This design was run with modified .lib files in place of the original ASAP7 PDK's. Gate delays, capacitances and power were changed (see the excerpt below), so these are not the results of the original ASAP7. The PDK's .lef, .gds and wire RC files are unchanged.

<file path="src/rtl/eclass_controller.sv">
// eclass_controller: Moore FSM sequencing the equivalence-class datapath
// (init, check, fetch, decide, write eclass/fmap memory, step i/j, done).
// Latency: start in IDLE -> INIT next cycle -> CHECK the cycle after.
// Backpressure: none; start is ignored outside IDLE, done is a 1-cycle pulse.
//
// Ports:
//   clk, reset (synchronous, active-high), start, notReturn, cont1..cont3 : inputs
//   fmapAddrSel[3:0], jSel[3:0], iSel[2:0], eclassSel[1:0], fmapDataSel[1:0] : mux selects
//   loadi, loadj, loadtmp, loadec_tmp : register loads
//   eclassMemWrite, fmapMemWrite : memory write enables
//   busy, done, err : status
// Optional feature macro: CTRL_WATCHDOG_EN adds a 16-bit iteration watchdog
// that ends a run with err=1 once MAX_ITER CHECK entries have occurred.

module eclass_controller #(
    parameter int MAX_ITER = 1024
) (
    input  logic       clk,
    input  logic       reset,
    input  logic       start,
    input  logic       notReturn,
    input  logic       cont1,
    input  logic       cont2,
    input  logic       cont3,
    output logic [3:0] fmapAddrSel,
    output logic [3:0] jSel,
    output logic [2:0] iSel,
    output logic [1:0] eclassSel,
    output logic [1:0] fmapDataSel,
    output logic       loadi,
    output logic       loadj,
    output logic       loadtmp,
    output logic       loadec_tmp,
    output logic       eclassMemWrite,
    output logic       fmapMemWrite,
    output logic       busy,
    output logic       done,
    output logic       err
);

    // The watchdog counter is 16 bits wide, so the limit must fit in it.
    if (MAX_ITER < 1 || MAX_ITER > 65535) begin : g_bad_max_iter
        $error("eclass_controller: MAX_ITER must be in 1..65535");
    end

    typedef enum logic [3:0] {
        IDLE,
        INIT,
        CHECK,
        FETCH,
        DECIDE,
        WR_EC,
        WR_FMAP,
        STEP_I,
        STEP_J,
        DONE
    } state_t;

    state_t state;
    state_t state_nxt;
    logic   wd_hit;

`ifdef CTRL_WATCHDOG_EN
    localparam logic [15:0] ITER_LIMIT = 16'(MAX_ITER);

    logic [15:0] iter_cnt;
    logic        err_q;

    // The limit is compared before this CHECK's increment, so the run ends
    // on the CHECK entry after MAX_ITER entries have completed.
    assign wd_hit = (state == CHECK) && (iter_cnt == ITER_LIMIT);

    always_ff @(posedge clk) begin
        if (reset) begin
            iter_cnt <= '0;
            err_q    <= 1'b0;
        end else if (state == INIT) begin
            iter_cnt <= '0;
            err_q    <= 1'b0;
        end else if (state == CHECK) begin
            if (wd_hit) begin
                err_q <= 1'b1;
            end else begin
                iter_cnt <= iter_cnt + 16'd1;
            end
        end
    end
`else
    logic err_q;

    assign wd_hit = 1'b0;
    assign err_q  = 1'b0;
`endif

    always_ff @(posedge clk) begin
        if (reset) begin
            state <= IDLE;
        end else begin
            state <= state_nxt;
        end
    end

    always_comb begin
        state_nxt = state;
        case (state)
            IDLE:    if (start) state_nxt = INIT;
            INIT:    state_nxt = CHECK;
            CHECK: begin
                if (wd_hit || !notReturn) begin
                    state_nxt = DONE;
                end else begin
                    state_nxt = FETCH;
                end
            end
            FETCH:   state_nxt = DECIDE;
            DECIDE: begin
                if (cont1) begin
                    state_nxt = WR_EC;
                end else if (cont2) begin
                    state_nxt = WR_FMAP;
                end else if (cont3) begin
                    state_nxt = STEP_I;
                end else begin
                    state_nxt = STEP_J;
                end
            end
            WR_EC:   state_nxt = STEP_J;
            WR_FMAP: state_nxt = STEP_J;
            STEP_I:  state_nxt = CHECK;
            STEP_J:  state_nxt = CHECK;
            DONE:    state_nxt = IDLE;
            default: state_nxt = IDLE;
        endcase
    end

    // Outputs depend on the current state only (err_q is stable through DONE).
    always_comb begin
        fmapAddrSel    = 4'd0;
        jSel           = 4'd0;
        iSel           = 3'd0;
        eclassSel      = 2'd0;
        fmapDataSel    = 2'd0;
        loadi          = 1'b0;
        loadj          = 1'b0;
        loadtmp        = 1'b0;
        loadec_tmp     = 1'b0;
        eclassMemWrite = 1'b0;
        fmapMemWrite   = 1'b0;
        busy           = (state != IDLE);
        done           = 1'b0;
        err            = 1'b0;
        case (state)
            INIT: begin
                iSel  = 3'd1;
                jSel  = 4'd1;
                loadi = 1'b1;
                loadj = 1'b1;
            end
            FETCH: begin
                fmapAddrSel = 4'd1;
                eclassSel   = 2'd1;
                loadtmp     = 1'b1;
                loadec_tmp  = 1'b1;
            end
            WR_EC: begin
                eclassSel      = 2'd2;
                eclassMemWrite = 1'b1;
            end
            WR_FMAP: begin
                fmapAddrSel  = 4'd2;
                fmapDataSel  = 2'd1;
                fmapMemWrite = 1'b1;
            end
            STEP_I: begin
                iSel  = 3'd2;
                loadi = 1'b1;
            end
            STEP_J: begin
                jSel  = 4'd2;
                loadj = 1'b1;
            end
            DONE: begin
                done = 1'b1;
                err  = err_q;
            end
            default: ;
        endcase
    end

endmodule

</file>
<file path="config.mk">
export PLATFORM = asap7
export DESIGN_NAME = eclass_controller
export DESIGN_NICKNAME = d
export VERILOG_FILES = /design/src/rtl/eclass_controller.sv
export SDC_FILE = /design/constraint.sdc
export NUM_CORES = 1
export LEC_CHECK = 0
export BUFFER_PORTS_ARGS = -buffer_cell BUFx4_ASAP7_75t_R
export CAP_MARGIN = 20
export CORE_AREA = 1 1 5.1 5.3
export CORNER = WC
export DETAILED_ROUTE_END_ITERATION = 8
export DIE_AREA = 0 0 6.1 6.3
export PLACE_DENSITY_LB_ADDON = 0.3
export SLEW_MARGIN = 20
export SYNTH_ARGS = -nofsm -noshare
export SYNTH_HDL_FRONTEND = slang
export SYNTH_SLANG_ARGS = --single-unit
export WC_NLDM_LIB_FILES = /design/modified/asap7sc7p5t_AO_RVT_SS_nldm_211120.lib /design/modified/asap7sc7p5t_INVBUF_RVT_SS_nldm_220122.lib /design/modified/asap7sc7p5t_OA_RVT_SS_nldm_211120.lib /design/modified/asap7sc7p5t_SIMPLE_RVT_SS_nldm_211120.lib /design/modified/asap7sc7p5t_SEQ_RVT_SS_nldm_220123.lib
</file>
<file path="constraint.sdc">
# times in ps, capacitances in fF
create_clock -name clk -period 700 [get_ports clk]
set_input_delay 175 -clock clk [delete_from_list [all_inputs] [get_ports clk]]
set_output_delay 175 -clock clk [all_outputs]
set_load 1 [all_outputs]
</file>
<file path="asap7_excerpts/config.mk">
# From asap7/config.mk (excerpt)
# The design's config.mk overrides what is set with ?=.
export DONT_USE_CELLS          = *x1p*_ASAP7* *xp*_ASAP7*
export DONT_USE_CELLS          += SDF* ICG*
export PLACE_DENSITY ?= 0.60
export MIN_ROUTING_LAYER       ?= M2
export MIN_CLK_ROUTING_LAYER   ?= M4
export MAX_ROUTING_LAYER       ?= M7
</file>
<file path="asap7_excerpts/tech.lef">
# From asap7/lef/asap7_tech_1x_201209.lef (excerpt)
LAYER M1
  TYPE ROUTING ;
  DIRECTION VERTICAL ;
  PITCH 0.036 ;
  WIDTH 0.018 ;
END M1
LAYER M2
  TYPE ROUTING ;
  DIRECTION HORIZONTAL ;
  WIDTH 0.018 ;
  PITCH 0.045 0.036 ;
END M2
LAYER M3
  TYPE ROUTING ;
  DIRECTION VERTICAL ;
  PITCH 0.036 ;
  WIDTH 0.018 ;
END M3
LAYER M4
  TYPE ROUTING ;
  DIRECTION HORIZONTAL ;
  PITCH 0.048 ;
  WIDTH 0.024 ;
END M4
LAYER M5
  TYPE ROUTING ;
  DIRECTION VERTICAL ;
  PITCH 0.048 ;
  WIDTH 0.024 ;
END M5
LAYER M6
  TYPE ROUTING ;
  DIRECTION HORIZONTAL ;
  PITCH 0.064 ;
  WIDTH 0.032 ;
END M6
LAYER M7
  TYPE ROUTING ;
  DIRECTION VERTICAL ;
  PITCH 0.064 ;
  WIDTH 0.032 ;
  TYPE ROUTING ;
  DIRECTION VERTICAL ;
END M7
# From asap7/lef/asap7sc7p5t_28_R_1x_220121a.lef (excerpt)
SITE asap7sc7p5t
  CLASS CORE ;
  SIZE 0.054 BY 0.270 ;
END asap7sc7p5t
</file>
<file path="asap7_excerpts/setRC.tcl">
# From asap7/setRC.tcl (excerpt)
# Resistance in kohm and capacitance in fF, per um of wire. Final timing uses extracted values instead.
set_layer_rc -layer M2 -resistance 4.62311E-02 -capacitance 1.84542E-01
set_layer_rc -layer M3 -resistance 3.63251E-02 -capacitance 1.53955E-01
set_layer_rc -layer M4 -resistance 2.03083E-02 -capacitance 1.89434E-01
set_layer_rc -layer M5 -resistance 1.93005E-02 -capacitance 1.71593E-01
set_layer_rc -layer M6 -resistance 1.18619E-02 -capacitance 1.76146E-01
set_layer_rc -layer M7 -resistance 1.25311E-02 -capacitance 1.47030E-01
set_wire_rc -signal -resistance 3.23151E-02 -capacitance 1.73323E-01
set_wire_rc -clock -resistance 5.13971E-02 -capacitance 1.44549E-01
</file>
<file path="asap7_excerpts/modified/cells.lib">
/* Modified .lib (not the original ASAP7 values) */
/* Excerpt of the modified library that the flow read. It holds, for a selection of cell families,
   the type with the most total area after synthesis (run 1). Some cells of the worst setup path
   after layout (run 1) are included. Some of that path's arcs have their delay table, with only the
   index points near the path's slews and loads. The other tables are samples, cut to their first
   index points. Units and nominal conditions, the same in each file, are given once. Everything
   else is left out. */
/* /design/modified/asap7sc7p5t_AO_RVT_SS_nldm_211120.lib (modified) */
library (asap7sc7p5t_AO_RVT_SS_nldm_211120) {
  delay_model : table_lookup;
  capacitive_load_unit (1,ff);
  leakage_power_unit : "1pW";
  time_unit : "1ps";
  voltage_unit : "1V";
  nom_voltage : 0.63;
  lu_table_template (delay_template_7x7_x1) {
    variable_1 : input_net_transition;
    variable_2 : total_output_net_capacitance;
  }
  cell (AO21x1_ASAP7_75t_R) {
    area : 0.08748;
    leakage_power () {
      value : 670.139;
    }
    pin (Y) {
      direction : output;
      function : "(A1 * A2) + (B)";
      max_capacitance : 46.08;
      timing () {
        related_pin : "A1";
        timing_sense : positive_unate;
        timing_type : combinational;
        cell_rise (delay_template_7x7_x1) {
          index_1 ("5, 10");
          index_2 ("0.72, 1.44");
          values ( \
            "16.4354, 19.9327", \
            "17.2764, 20.7758" \
          );
        }
      }
    }
    pin (A1) {
      direction : input;
      capacitance : 0.637987;
      rise_capacitance : 0.637987;
      fall_capacitance : 0.628754;
    }
    pin (A2) {
      direction : input;
      capacitance : 0.655032;
      rise_capacitance : 0.654737;
      fall_capacitance : 0.655032;
    }
    pin (B) {
      direction : input;
      capacitance : 0.656135;
      rise_capacitance : 0.651423;
      fall_capacitance : 0.656135;
    }
  }
}
/* /design/modified/asap7sc7p5t_INVBUF_RVT_SS_nldm_220122.lib (modified) */
library (asap7sc7p5t_INVBUF_RVT_SS_nldm_211120) {
  lu_table_template (delay_template_7x7_x1) {
    variable_1 : input_net_transition;
    variable_2 : total_output_net_capacitance;
  }
  power_lut_template (power_template_7x7_x1) {
    variable_1 : input_transition_time;
    variable_2 : total_output_net_capacitance;
  }
  cell (BUFx2_ASAP7_75t_R) {
    area : 0.0729;
    leakage_power () {
      value : 1244.69;
    }
    pin (Y) {
      direction : output;
      function : "A";
      max_capacitance : 92.16;
      internal_power () {
        related_pin : "A";
        rise_power (power_template_7x7_x1) {
          index_1 ("5, 10, 20");
          index_2 ("1.44, 2.88");
          values ( \
            "0.0944845, 0.098788", \
            "0.0931783, 0.0973376", \
            "0.0903044, 0.093829" \
          );
        }
      }
    }
    pin (A) {
      direction : input;
      capacitance : 0.73949;
      rise_capacitance : 0.73949;
      fall_capacitance : 0.739308;
    }
  }
  cell (BUFx4_ASAP7_75t_R) {
    area : 0.10206;
    pin (Y) {
      direction : output;
      function : "A";
      max_capacitance : 184.32;
      timing () {
        related_pin : "A";
        timing_sense : positive_unate;
        timing_type : combinational;
        cell_rise (delay_template_7x7_x1) {
          index_1 ("40, 80");
          index_2 ("2.88, 5.76");
          values ( \
            "40.5066, 45.6754", \
            "52.0328, 57.3114" \
          );
        }
      }
    }
    pin (A) {
      direction : input;
      capacitance : 0.746622;
      rise_capacitance : 0.746622;
      fall_capacitance : 0.745527;
    }
  }
  cell (INVx1_ASAP7_75t_R) {
    area : 0.04374;
    leakage_power () {
      value : 537.44;
    }
    pin (Y) {
      direction : output;
      function : "!A";
      max_capacitance : 46.08;
      timing () {
        related_pin : "A";
        timing_sense : negative_unate;
        timing_type : combinational;
        cell_rise (delay_template_7x7_x1) {
          index_1 ("80, 160");
          index_2 ("2.88, 5.76");
          values ( \
            "30.4536, 43.0285", \
            "41.0619, 58.6947" \
          );
        }
      }
    }
    pin (A) {
      direction : input;
      capacitance : 0.700307;
      rise_capacitance : 0.700307;
      fall_capacitance : 0.699516;
    }
  }
}
/* /design/modified/asap7sc7p5t_OA_RVT_SS_nldm_211120.lib (modified) */
library (asap7sc7p5t_OA_RVT_SS_nldm_211120) {
  lu_table_template (delay_template_7x7_x1) {
    variable_1 : input_net_transition;
    variable_2 : total_output_net_capacitance;
  }
  cell (OA21x2_ASAP7_75t_R) {
    area : 0.10206;
    leakage_power () {
      value : 1647.15;
    }
    pin (Y) {
      direction : output;
      function : "(A1 * B) + (A2 * B)";
      max_capacitance : 92.16;
      timing () {
        related_pin : "A1";
        timing_sense : positive_unate;
        timing_type : combinational;
        cell_rise (delay_template_7x7_x1) {
          index_1 ("5, 10");
          index_2 ("1.44, 2.88, 5.76");
          values ( \
            "23.2519, 27.7196, 35.5175", \
            "24.4309, 28.9047, 36.7051" \
          );
        }
      }
    }
    pin (A1) {
      direction : input;
      capacitance : 0.728467;
      rise_capacitance : 0.72183;
      fall_capacitance : 0.728467;
    }
    pin (A2) {
      direction : input;
      capacitance : 0.770952;
      rise_capacitance : 0.770952;
      fall_capacitance : 0.769846;
    }
    pin (B) {
      direction : input;
      capacitance : 0.754883;
      rise_capacitance : 0.754883;
      fall_capacitance : 0.746277;
    }
  }
}
/* /design/modified/asap7sc7p5t_SIMPLE_RVT_SS_nldm_211120.lib (modified) */
library (asap7sc7p5t_SIMPLE_RVT_SS_nldm_211120) {
  lu_table_template (delay_template_7x7_x1) {
    variable_1 : input_net_transition;
    variable_2 : total_output_net_capacitance;
  }
  power_lut_template (power_template_7x7_x1) {
    variable_1 : input_transition_time;
    variable_2 : total_output_net_capacitance;
  }
  cell (AND4x1_ASAP7_75t_R) {
    area : 0.10206;
    leakage_power () {
      value : 691.7;
    }
    pin (Y) {
      direction : output;
      function : "(A * B * C * D)";
      max_capacitance : 46.08;
      timing () {
        related_pin : "D";
        timing_sense : positive_unate;
        timing_type : combinational;
        cell_rise (delay_template_7x7_x1) {
          index_1 ("40, 80");
          index_2 ("2.88, 5.76");
          values ( \
            "41.0077, 52.9462", \
            "44.559, 56.5637" \
          );
        }
      }
      internal_power () {
        related_pin : "D";
        rise_power (power_template_7x7_x1) {
          index_1 ("5, 10, 20");
          index_2 ("0.72, 1.44, 2.88");
          values ( \
            "0.056531, 0.0580956, 0.0601321", \
            "0.0552559, 0.056673, 0.0587434", \
            "0.0533417, 0.054781, 0.0567842" \
          );
        }
      }
    }
    pin (A) {
      direction : input;
      capacitance : 0.746632;
      rise_capacitance : 0.745744;
      fall_capacitance : 0.746632;
    }
    pin (B) {
      direction : input;
      capacitance : 0.68977;
      rise_capacitance : 0.68977;
      fall_capacitance : 0.677878;
    }
    pin (C) {
      direction : input;
      capacitance : 0.684867;
      rise_capacitance : 0.684867;
      fall_capacitance : 0.670907;
    }
    pin (D) {
      direction : input;
      capacitance : 0.710749;
      rise_capacitance : 0.710749;
      fall_capacitance : 0.694983;
    }
  }
  cell (NAND2x2_ASAP7_75t_R) {
    area : 0.1458;
    leakage_power () {
      value : 1366.66;
    }
    pin (Y) {
      direction : output;
      function : "(!A) + (!B)";
      max_capacitance : 92.16;
      timing () {
        related_pin : "A";
        timing_sense : negative_unate;
        timing_type : combinational;
        cell_rise (delay_template_7x7_x1) {
          index_1 ("5, 10, 20");
          index_2 ("1.44, 2.88");
          values ( \
            "9.13707, 12.0419", \
            "10.1109, 13.0605", \
            "12.2959, 15.2155" \
          );
        }
      }
    }
    pin (A) {
      direction : input;
      capacitance : 2.52562;
      rise_capacitance : 2.52562;
      fall_capacitance : 2.43977;
    }
    pin (B) {
      direction : input;
      capacitance : 2.69444;
      rise_capacitance : 2.69444;
      fall_capacitance : 2.69118;
    }
  }
  cell (OR3x1_ASAP7_75t_R) {
    area : 0.08748;
    leakage_power () {
      value : 528.766;
    }
    pin (Y) {
      direction : output;
      function : "(A) + (B) + (C)";
      max_capacitance : 46.08;
      timing () {
        related_pin : "A";
        timing_sense : positive_unate;
        timing_type : combinational;
        cell_rise (delay_template_7x7_x1) {
          index_1 ("5, 10");
          index_2 ("0.72, 1.44, 2.88");
          values ( \
            "13.4756, 16.8894, 23.431", \
            "14.6972, 18.1278, 24.7003" \
          );
        }
      }
    }
    pin (A) {
      direction : input;
      capacitance : 0.626064;
      rise_capacitance : 0.626064;
      fall_capacitance : 0.62522;
    }
    pin (B) {
      direction : input;
      capacitance : 0.582429;
      rise_capacitance : 0.574912;
      fall_capacitance : 0.582429;
    }
    pin (C) {
      direction : input;
      capacitance : 0.583023;
      rise_capacitance : 0.572839;
      fall_capacitance : 0.583023;
    }
  }
  cell (TIELOx1_ASAP7_75t_R) {
    area : 0.04374;
    leakage_power () {
      value : 1.12617;
    }
    pin (L) {
      direction : output;
      function : "0";
    }
  }
  cell (XOR2x1_ASAP7_75t_R) {
    area : 0.17496;
    leakage_power () {
      value : 2009.83;
    }
    pin (Y) {
      direction : output;
      function : "(A * !B) + (!A * B)";
      max_capacitance : 46.08;
      timing () {
        related_pin : "A";
        timing_sense : positive_unate;
        timing_type : combinational;
        when : "!B";
        cell_rise (delay_template_7x7_x1) {
          index_1 ("5, 10, 20");
          index_2 ("0.72, 1.44, 2.88");
          values ( \
            "13.377, 16.0878, 21.2607", \
            "14.3463, 17.056, 22.226", \
            "16.2869, 18.9644, 24.1147" \
          );
        }
      }
    }
    pin (A) {
      direction : input;
      capacitance : 2.02692;
      rise_capacitance : 2.02692;
      fall_capacitance : 2.00343;
    }
    pin (B) {
      direction : input;
      capacitance : 2.03799;
      rise_capacitance : 2.03799;
      fall_capacitance : 1.97117;
    }
  }
}
/* /design/modified/asap7sc7p5t_SEQ_RVT_SS_nldm_220123.lib (modified) */
library (asap7sc7p5t_SEQ_RVT_SS_nldm_220123) {
  lu_table_template (delay_template_7x7) {
    variable_1 : input_net_transition;
    variable_2 : total_output_net_capacitance;
  }
  power_lut_template (passive_power_template_7x1) {
    variable_1 : input_transition_time;
  }
  cell (DFFHQNx1_ASAP7_75t_R) {
    area : 0.2916;
    leakage_power () {
      value : 1574.12;
    }
    pin (QN) {
      direction : output;
      function : "IQN";
      max_capacitance : 46.08;
      timing () {
        related_pin : "CLK";
        timing_sense : non_unate;
        timing_type : rising_edge;
        cell_fall (delay_template_7x7) {
          index_1 ("10, 20");
          index_2 ("5.76, 11.52");
          values ( \
            "87.8448, 112.488", \
            "90.7023, 115.302" \
          );
        }
      }
    }
    pin (CLK) {
      direction : input;
      capacitance : 0.553831;
      rise_capacitance : 0.553743;
      fall_capacitance : 0.553831;
      internal_power () {
        when : "(!D * !QN)";
        fall_power (passive_power_template_7x1) {
          index_1 ("5, 10, 20");
          values ( \
            "0.320424, 0.318931, 0.316022" \
          );
        }
      }
    }
    pin (D) {
      direction : input;
      capacitance : 0.65066;
      rise_capacitance : 0.65066;
      fall_capacitance : 0.643135;
    }
    ff (IQN,IQNN) {
      clocked_on : "CLK";
      next_state : "!D";
    }
  }
}
</file>
The following results are with the modified .lib, not the original.
# [Cells and area after synthesis (run 1), for the excerpt's cell types]
[synth_cell_usage] lib_cell="DFFHQNx1" n=4 area_um2=1.166
[synth_cell_usage] lib_cell="BUFx2" n=14 area_um2=1.021
[synth_cell_usage] lib_cell="AND4x1" n=6 area_um2=0.612
[synth_cell_usage] lib_cell="OA21x2" n=4 area_um2=0.408
[synth_cell_usage] lib_cell="AO21x1" n=4 area_um2=0.350
[synth_cell_usage] lib_cell="INVx1" n=8 area_um2=0.350
[synth_cell_usage] lib_cell="OR3x1" n=2 area_um2=0.175
[synth_cell_usage] lib_cell="XOR2x1" n=1 area_um2=0.175
[synth_cell_usage] lib_cell="NAND2x2" n=1 area_um2=0.146
[synth_cell_usage] lib_cell="TIELOx1" n=1 area_um2=0.044
[synth_cell_usage] lib_cell="other types (10)" n=19 area_um2=2.027
[synth_cell_usage] lib_cell="all cells" n=64 area_um2=6.474

# [Worst setup path after layout (run 1), arc by arc]
# Extracted parasitics: loads include the wires, and delays are computed at the effective capacitance, not at the whole load.
[layout_launch] path_type="reg2out" launch_clock_arrival_ps=46.8
[layout_arcs] lib_cell="DFFHQNx1" pins="CLK -> QN" edge_in_out="rise -> fall" wire_delay_in_ps=0.0 input_transition_ps=15.2 fanout=11 output_load_fF=10.79 cell_delay_ps=110.1 t_out_ps=156.9
[layout_arcs] lib_cell="INVx1" pins="A -> Y" edge_in_out="fall -> rise" wire_delay_in_ps=1.0 input_transition_ps=107.3 fanout=5 output_load_fF=3.98 cell_delay_ps=39.5 t_out_ps=197.4
[layout_arcs] lib_cell="AND4x1" pins="D -> Y" edge_in_out="rise -> rise" wire_delay_in_ps=0.1 input_transition_ps=51.0 fanout=5 output_load_fF=4.18 cell_delay_ps=47.1 t_out_ps=244.6
[layout_arcs] lib_cell="BUFx4" pins="A -> Y" edge_in_out="rise -> rise" wire_delay_in_ps=0.5 input_transition_ps=45.5 fanout=1 output_load_fF=1.25 cell_delay_ps=39.1 t_out_ps=284.3
[layout_capture] t_arrival_ps=284.4 t_required_ps=525.0 slack_ps=240.6

The following results are with the modified .lib, not the original.
==> results.toml, run 1 <==
[placed_design]
dp_hpwl_um = 105.6
gp_congestion = 0.4729
port_buffers = 23

[min_path]
hp-start = "state[2]"
hold_class = "reg2reg"

[worst_setup_path]
r2r_cells = 4
worstPathRequired_ps = 525
regToRegSetupSlack_ps = 449
crit_fanout = 11
r2r_start = "state[1]"
crit_type = "reg2out"
reg2reg_to = "state[2]"
start_kind = "flip-flop"
cp-startpoint = "state[1]"
critical_path.endpoint_type = "output port"
endpoint = "fmapAddrSel[0]"
worstPathArrival_ps = 284

[detailed_routing]
routed_via_density = 5.019
final_antenna_net_count = 0
wl_per_cell_um = 1.213
dr_wl_m4_um = 16
dr.pass1.iters = 1
drt_iter0_drc = 0
highest_layer = "M5"
vias = 542
wl_m3_um = 61
m2_length_um = 45
drc = 0
wl_um = 131

[floorplan]
dieArea_um2 = 38.43
io_pins = 31
die_x_um = 6.100
core_area_um2 = 16.40
start_util_pct = 39.47
rows = 15
die_h_um = 6.300

[sta]
relSlewSlack_pct = 56.25
setup_viol = 0
fin_tns_setup_ps = 0
max_freq_mhz = 2177
rsz0062_at_grt = "false"
drv_slew = 0
fin_skew_ps = 2.865
finalCritPeriodShare_pct = 65.63
fin_crit_ps = 459.4
tightest_slew_ps = 140.0
final_hold_viol_count = 0

[grt]
grt_pass1_wl_um = 217
grt_max_degree = 12
grtUsageTotal_pct = 4.501
grt_pass1_vias = 523
gr-total-overflow = 0

[cts]
ctsRootBufferMaster = "BUFx2"
clock_latency_ps = 47
cts.path.max_buffers = 2
htreeDepth = 1
numCtsBuffers = 3
cts_setup_buffers = 0
tritoncts = "built"
path_clk_slew_ps = 15
holdBufCountCts = 0
post_cts_resized = 0
cts_num_sinks = 4

[synthesis]
synthTopCellsByArea = "DFFHQNx1, BUFx2, AND4x1, BUFx6f, OA21x2"
seq_area_frac_synth_pct = 18.02
synth_seq_cells = 4
netlist.top_cell.by_area = "DFFHQNx1"
syn_inst = 64
yosysWarnings = 1
syn_area_um2 = 6.474
synth_cell_types = 20
avgSynthCellArea_um2 = 0.1012
yosys.area.top_type_share_pct = 18.02

[flow_run]
drv_cap = 0

[power_and_ir_drop]
power.internal_uw = 9.933
pwr-share-comb_pct = 40.0
power_frac_clock_pct = 28.3
switchingPower_uw = 7.550
p_leak_uw = 0.08443
p_sw_share_pct = 42.98
ir_worst_vdd_mv = 0.4557
p_seq_share_pct = 31.7
power_density_mw_per_mm2 = 2035

[cells_and_area]
num_antenna_cells = 0
postLayoutCoreUtil_pct = 52.62
largest_register_ffs = 4
fin_nets = 87
areaGrowthSynthToFinish_pct = 33.32
n_fill_cell = 102
regMostFlops = "state"
drive_gt1_share_pct = 50.00
top_regs = "state: 4 flops"

[outcome]
outcome = "finished clean"
[how the worst min path moves through the flow]
stage | end | slack (ps) | cells past startpoint
2_1_floorplan | state[3] | 108 | 3
3_3_place_gp | state[0] | 135 | 3
3_5_place_dp | state[0] | 136 | 3
4_1_cts | state[0] | 136 | 3
5_1_grt | state[0] | 142 | 3
6_report | state[0] | 137 | 3
[synthesized netlist by cell type]
master,count
AND2x2,4
AND3x1,4
AND3x2,2
AND4x1,6
AO21x1,4
AO32x1,1
AOI211x1,1
BUFx2,14
BUFx3,1
BUFx6f,3
DFFHQNx1,4
INVx1,8
INVx2,1
NAND2x1,1
NAND2x2,1
OA21x2,4
OR3x1,2
TIELOx1,1
XNOR2x2,1
XOR2x1,1
[power by group through the flow]
stage | Sequential, uW | Combinational (uW) | Clock [uW]
floorplan | 4.51 | 6.60 | 0
global placement | 5.64 | 7.02 | 0
detailed placement | 5.64 | 7.04 | 0
CTS | 5.56 | 7.05 | 5.03
global route | 5.64 | 7.41 | 5.32
finish | 5.57 | 7.02 | 4.97
[cell families (layout without fill, tap and decap cells)]
kind of cell              Yosys count  count (layout)  synth area share (%)
buffers and inverters              27              35                 30.18
and+or+nand+nor                    20              20                 29.73
AOI/OAI and AO/OA                  10              10                 16.22
DFF                                 4               4                 18.02
xor gates and xnor gates            2               2                 5.180
other                               1               7                0.6757
[metrics by stage]
| step | hold WS [ps] | setup slack, ps | instance area (um^2) | power [uW] | instances |
|---|---|---|---|---|---|
| after detailed placement | 135.8 | 292.9 | 8.413 | 12.68 | 105 |
| after floorplan | 108.4 | 336.0 | 6.736 | 11.11 | 70 |
| final | 136.7 | 240.6 | 8.631 | 17.57 | 108 |
| after global routing | 141.9 | 230.3 | 8.631 | 18.37 | 108 |
| after CTS | 136.4 | 240.9 | 8.631 | 17.64 | 108 |
| after global placement | 135.0 | 295.4 | 8.413 | 12.65 | 105 |
[cells in the final DEF, fill, tap and decap left out]
cell type	n
BUFx4	23
INVx1	8
TIELOx1	7
AND4x1	6
AND3x1	4
AND2x2	4
OA21x2	4
AO21x1	4
DFFHQNx1	4
BUFx2	3
OR3x1	2
AND3x2	2
INVx2	1
NAND2x1	1
XNOR2x2	1
XOR2x1	1
NAND2x2	1
AO32x1	1
AOI211x1	1
[critical path, stage by stage, from the launching register on]
cell,delay (ps)
DFFHQNx1,110
INVx1,39
AND4x1,47
BUFx4,39
[final cells by class]
class / count / area (um^2) / share of cell area, %
Clock buffer: 3 / 0.2187 / 2.534
Inverter: 9 / 0.4082 / 4.730
Multi-Input combinational cell: 32 / 3.310 / 38.34
Tap cell: 30 / 0.8748 / 10.14
Sequential cell: 4 / 1.166 / 13.51
Tie cell: 7 / 0.3062 / 3.547
Timing Repair Buffer: 23 / 2.347 / 27.20
[metal layers]
metal | up-vias | global-route usage, %
M1 | 216 | -
M2 | 258 | 8.905
M3 | 48 | 8.055
M4 | 20 | 1.950
M5 | 0 | 3.373
M6 | 0 | 0
M7 | - | 0
(Power assumes the default switching activity.)
==> run 2: changes to the inputs <==
Clock period 700 ps to 476 ps, I/O delays scaled along.
The following results are with the modified .lib, not the original.
==> run 2 against run 1 <==
Non-clock buffer count unchanged. Sequential share of layout area unchanged. Sequential power up 47%. Register-to-register slack worse by 220 ps. Final area unchanged. Critical path type unchanged. First-iteration DRC count up 3. Routed wire length unchanged. Flip-flop and latch count unchanged. Via count up 0.55%. Cell count unchanged. Largest power group unchanged. Critical endpoint is now loadec_tmp.
==> results.toml, run 2 (synthesized netlist as in run 1, its figures left out) <==
[outcome]
outcome = "finished clean"

[detailed_routing]
wl_per_cell_um = 1.213
dr_wl_m4_um = 16
m2_length_um = 42
vias = 545
drc = 0
drt_iter0_drc = 3
wl_um = 131
dr.pass1.iters = 2
wl_m3_um = 63
final_antenna_net_count = 0
routed_via_density = 5.046

[grt]
grt_max_degree = 12
grt_pass1_wl_um = 228
grt_pass1_vias = 532
gr-total-overflow = 0
grtUsageTotal_pct = 4.770

[cells_and_area]
regMostFlops = "state"
top_regs = "state: 4 flops"
layout_common_cells = "BUFx4, INVx1, TIELOx1"
final_common_cell = "BUFx4"
fin_nets = 87
drive_gt1_share_pct = 50.00
areaGrowthSynthToFinish_pct = 33.32
n_fill_cell = 106
fin_cells = 108
largest_register_ffs = 4
num_antenna_cells = 0

[floorplan]
die_x_um = 6.100
core_area_um2 = 16.40
start_util_pct = 39.47
io_pins = 31
die_h_um = 6.300
rows = 15
dieArea_um2 = 38.43

[sta]
max_freq_mhz = 2475
holdWs_ps = 126.3
fin_skew_ps = 2.707
finalCritPeriodShare_pct = 84.88
fin_crit_ps = 404.0
setup_viol = 0
final_hold_viol_count = 0
fin_tns_setup_ps = 0
rsz0062_at_grt = "false"
tightest_slew_ps = 141.6
drv_slew = 0
relSlewSlack_pct = 55.74

[power_and_ir_drop]
power_density_mw_per_mm2 = 2984
ir_worst_vdd_mv = 0.6005
p_leak_uw = 0.08443

[worst_setup_path]
regToRegSetupSlack_ps = 224
crit_fanout = 11
start_kind = "flip-flop"
worstPathArrival_ps = 285
worstPathRequired_ps = 357
critical_path.endpoint_type = "output port"
crit_type = "reg2out"

[cts]
clock_latency_ps = 47
tritoncts = "built"
post_cts_resized = 0
cts.path.max_buffers = 2
htreeDepth = 1
cts_num_sinks = 4
numCtsBuffers = 3
ctsRootBufferMaster = "BUFx2"
holdBufCountCts = 0
cts_setup_buffers = 0
path_clk_slew_ps = 15

[placed_design]
dp_hpwl_um = 106.1
dp.cells = 105
gp_congestion = 0.4730
port_buffers = 23

[flow_run]
drv_cap = 0

[min_path]
hold_class = "in2reg"
run 2: cell counts in the layout (fill, tap and decap cells not counted):
No cell type changed its count.
run 2: per-stage QoR:
stage	setup slack [ps]	power, uW	instance area (um^2)	util [%]
after global routing	61.87	27.18	8.631	52.62
after detailed placement	123.7	18.66	8.413	51.29
after global placement	127.4	18.57	8.413	51.29
final	71.98	25.76	8.631	52.62
after CTS	72.05	25.90	8.631	52.62
after floorplan	168.0	16.31	6.736	-
run 2: path summary, 6_finish.rpt:
path / startpoint / end / cells after the start
setup reg to reg: state[1] / state[2] / 4
setup / recovery: state[1] / loadec_tmp / 3
hold reg to reg: state[2] / state[0] / 3
hold / removal: reset / state[1] / 4
run 2: per-layer routing:
metal	global-route usage, %	vias up	share of wire [%]
M7	0	-	0
M1	-	216	-
M5	3.482	0	6.9
M4	2.294	21	12
M6	0	0	0
M2	9.110	262	32
M3	8.706	46	48
run 2: worst max-delay path, cell delays in order, from the launching register on:
cell and delay (ps):
DFFHQNx1 110, INVx1 41, AND4x1 47, BUFx4 39
run 2: area by class of cell:
type / instances / area, um^2 / area share [%]
multi-input cells: 32 / 3.310 / 38.34
repair buffers: 23 / 2.347 / 27.20
flip-flops and latches: 4 / 1.166 / 13.51
well taps: 30 / 0.8748 / 10.14
inverters: 9 / 0.4082 / 4.730
tie cells: 7 / 0.3062 / 3.547
clock buffers: 3 / 0.2187 / 2.534
run 2: where the power goes:
group          internal (uW)  switching, uW
combinational           5.00           5.24
sequential              6.19           1.97
clock                   3.42           3.85
total                   14.6           11.1
==> run 3: changes to the inputs <==
Settings changed: ABC_AREA set to 1, CORE_AREA 1 1 5.1 5.3 to unset, CORE_MARGIN set to 1, CORE_UTILIZATION set to 39, DIE_AREA 0 0 6.1 6.3 to unset.
Clock period 476 ps to 360 ps, I/O delays scaled along.
The following results are with the modified .lib, not the original.
==> run 3 against run 2 <==
Clock-buffer cell count unchanged. Power grew 81%. Worst setup slack lost 57 ps. Synthesized cell count grew 7.8%. Routed wire length fell by 4.6%. Clock skew fell by 0.73 ps. Cell count up 6.5%. Non-clock buffer count is the same. Area after synthesis rose by 2.7%. Via count decreased by 3.1%. Final area is 7.4% higher. Highest routed layer unchanged.
==> results.toml, run 3 <==
[sta]
max_freq_mhz = 2899
finalCritPeriodShare_pct = 95.83
tightest_slew_ps = 84.68
relSlewSlack_pct = 73.54
fin_tns_setup_ps = 0
final_hold_viol_count = 0
setup_viol = 0
rsz0062_at_grt = "false"
fin_skew_ps = 1.980
drv_slew = 0
fin_crit_ps = 345.0

[floorplan]
core_area_um2 = 15.31
dieArea_um2 = 37.55
die_h_um = 6.128
io_pins = 31
die_x_um = 6.128
start_util_pct = 43.43
rows = 14

[detailed_routing]
drt_iter0_drc = 0
wl_um = 125
dr.pass1.iters = 1
wl_m3_um = 50
m2_length_um = 39
drc = 0
final_antenna_net_count = 0
routed_via_density = 4.591
wl_per_cell_um = 1.087
vias = 528
dr_wl_m4_um = 23

[min_path]
hold_class = "in2reg"

[worst_setup_path]
critPathMaxStageDelay_ps = 86
crit_chain = "INVx2 > NAND2x1 > NOR2x2 > OR2x2 > BUFx4"
critical_path.endpoint_type = "output port"
crit_type = "reg2out"
worstPathRequired_ps = 270
cp_slowest_cell = "DFFHQNx1"
start_kind = "flip-flop"
crit_fanout = 5
worstPathArrival_ps = 255
critPathTopFamily = "flip-flops"
path_buf_inv = 2

[synthesis]
yosys.area.top_type_share_pct = 17.54
synth_seq_cells = 4
synthTopCellsByArea = "DFFHQNx1, NOR2x1, BUFx2, NAND2x1, NOR2x2"
seq_area_frac_synth_pct = 17.54
yosysWarnings = 1
syn_area_um2 = 6.648
syn_inst = 69
netlist.top_cell.by_area = "DFFHQNx1"
synth_cell_types = 17
synth_most_common_cell = "BUFx2"
async_reset_ff_share_pct = 0
avgSynthCellArea_um2 = 0.09635
synth_ff_type = "DFFHQNx1"
ys_top_cells_by_count = "BUFx2, NOR2x1, NAND2x1"

[power_and_ir_drop]
power_density_mw_per_mm2 = 5025
ir_worst_vdd_mv = 1.473
p_leak_uw = 0.08662

[placed_design]
place_area_um2 = 9.054
gp_congestion = 0.4600
port_buffers = 23
dp_hpwl_um = 113.8

[cts]
cts_setup_buffers = 0
clock_latency_ps = 47
tritoncts = "built"
cts.path.max_buffers = 2
ctsRootBufferMaster = "BUFx2"
post_cts_resized = 0
htreeDepth = 1
path_clk_slew_ps = 14
cts_num_sinks = 4
holdBufCountCts = 0
numCtsBuffers = 3

[cells_and_area]
layout_common_cells = "BUFx4, NOR2x1, NAND2x1"
top_regs = "state: 4 flops"
final_common_cell = "BUFx4"
drive_gt1_share_pct = 42.53
stdcell_area_um2 = 9.273
largest_register_ffs = 4
postLayoutCoreUtil_pct = 60.57
fin_nets = 96
areaGrowthSynthToFinish_pct = 39.48
regMostFlops = "state"
num_antenna_cells = 0

[grt]
grt_pass1_vias = 535
grt_max_degree = 7
gr-total-overflow = 0
grtUsageTotal_pct = 4.422
grt_pass1_wl_um = 199

[outcome]
outcome = "finished clean"

[flow_run]
drv_cap = 0
run 3: area by class of cell:
| class | count | area (um^2) |
|---|---|---|
| timing repair buffer | 23 | 2.347 |
| tap | 28 | 0.8165 |
| fill | 102 | 6.036 |
| clock buffer | 3 | 0.2187 |
| tie | 7 | 0.3062 |
| inverter | 9 | 0.4228 |
| sequential | 4 | 1.166 |
| multi-input combinational | 41 | 3.995 |
run 3: final timing paths:
kind                                from        to  slack (ps)  cells past startpoint
worst max register to register  state[3]  state[2]         160                      5
worst min-delay path               reset  state[1]          66                      2
worst min register to register  state[3]  state[0]         102                      3
worst max-delay path            state[0]     loadj          15                      5
run 3: kinds of logic after synthesis:
logic type | after synthesis | share of synthesized area (%)
AND/OR/NAND/NOR | 32 | 45.83
flip-flops | 4 | 17.54
buffers and inverters | 23 | 21.71
other | 1 | 0.6579
AO/OA/AOI/OAI | 9 | 14.25
run 3: per-stage QoR:
stage | hold slack, ps | worst slack [ps] | total power (uW) | std cells
floorplan | 82.42 | 94.70 | 30.21 | 75
global route | 66.01 | 7.465 | 48.64 | 115
finish | 66.11 | 15.03 | 46.60 | 115
CTS | 66.04 | 14.19 | 46.89 | 115
detailed placement | 102.5 | 65.24 | 37.19 | 112
global placement | 101.1 | 68.37 | 37.07 | 112
run 3: worst reg2reg max path, delay by kind of cell (launching register included):
family | cells | stage delay [ps]
flops | 1 | 89
compound gates | 2 | 38
simple gates | 2 | 39
buf+inv | 1 | 18
run 3: report_power, final:
group | internal (uW) | switching (uW)
Clock | 4.52 | 5.16
Combinational | 10.5 | 14.7
Sequential | 8.97 | 2.69
Total | 24.0 | 22.6
run 3: layer usage:
metal	GRT usage, %	share of wire, %
M7	0	0
M6	0	0
M5	4.976	9.6
M4	2.715	18
M3	8.183	40
M2	6.381	31
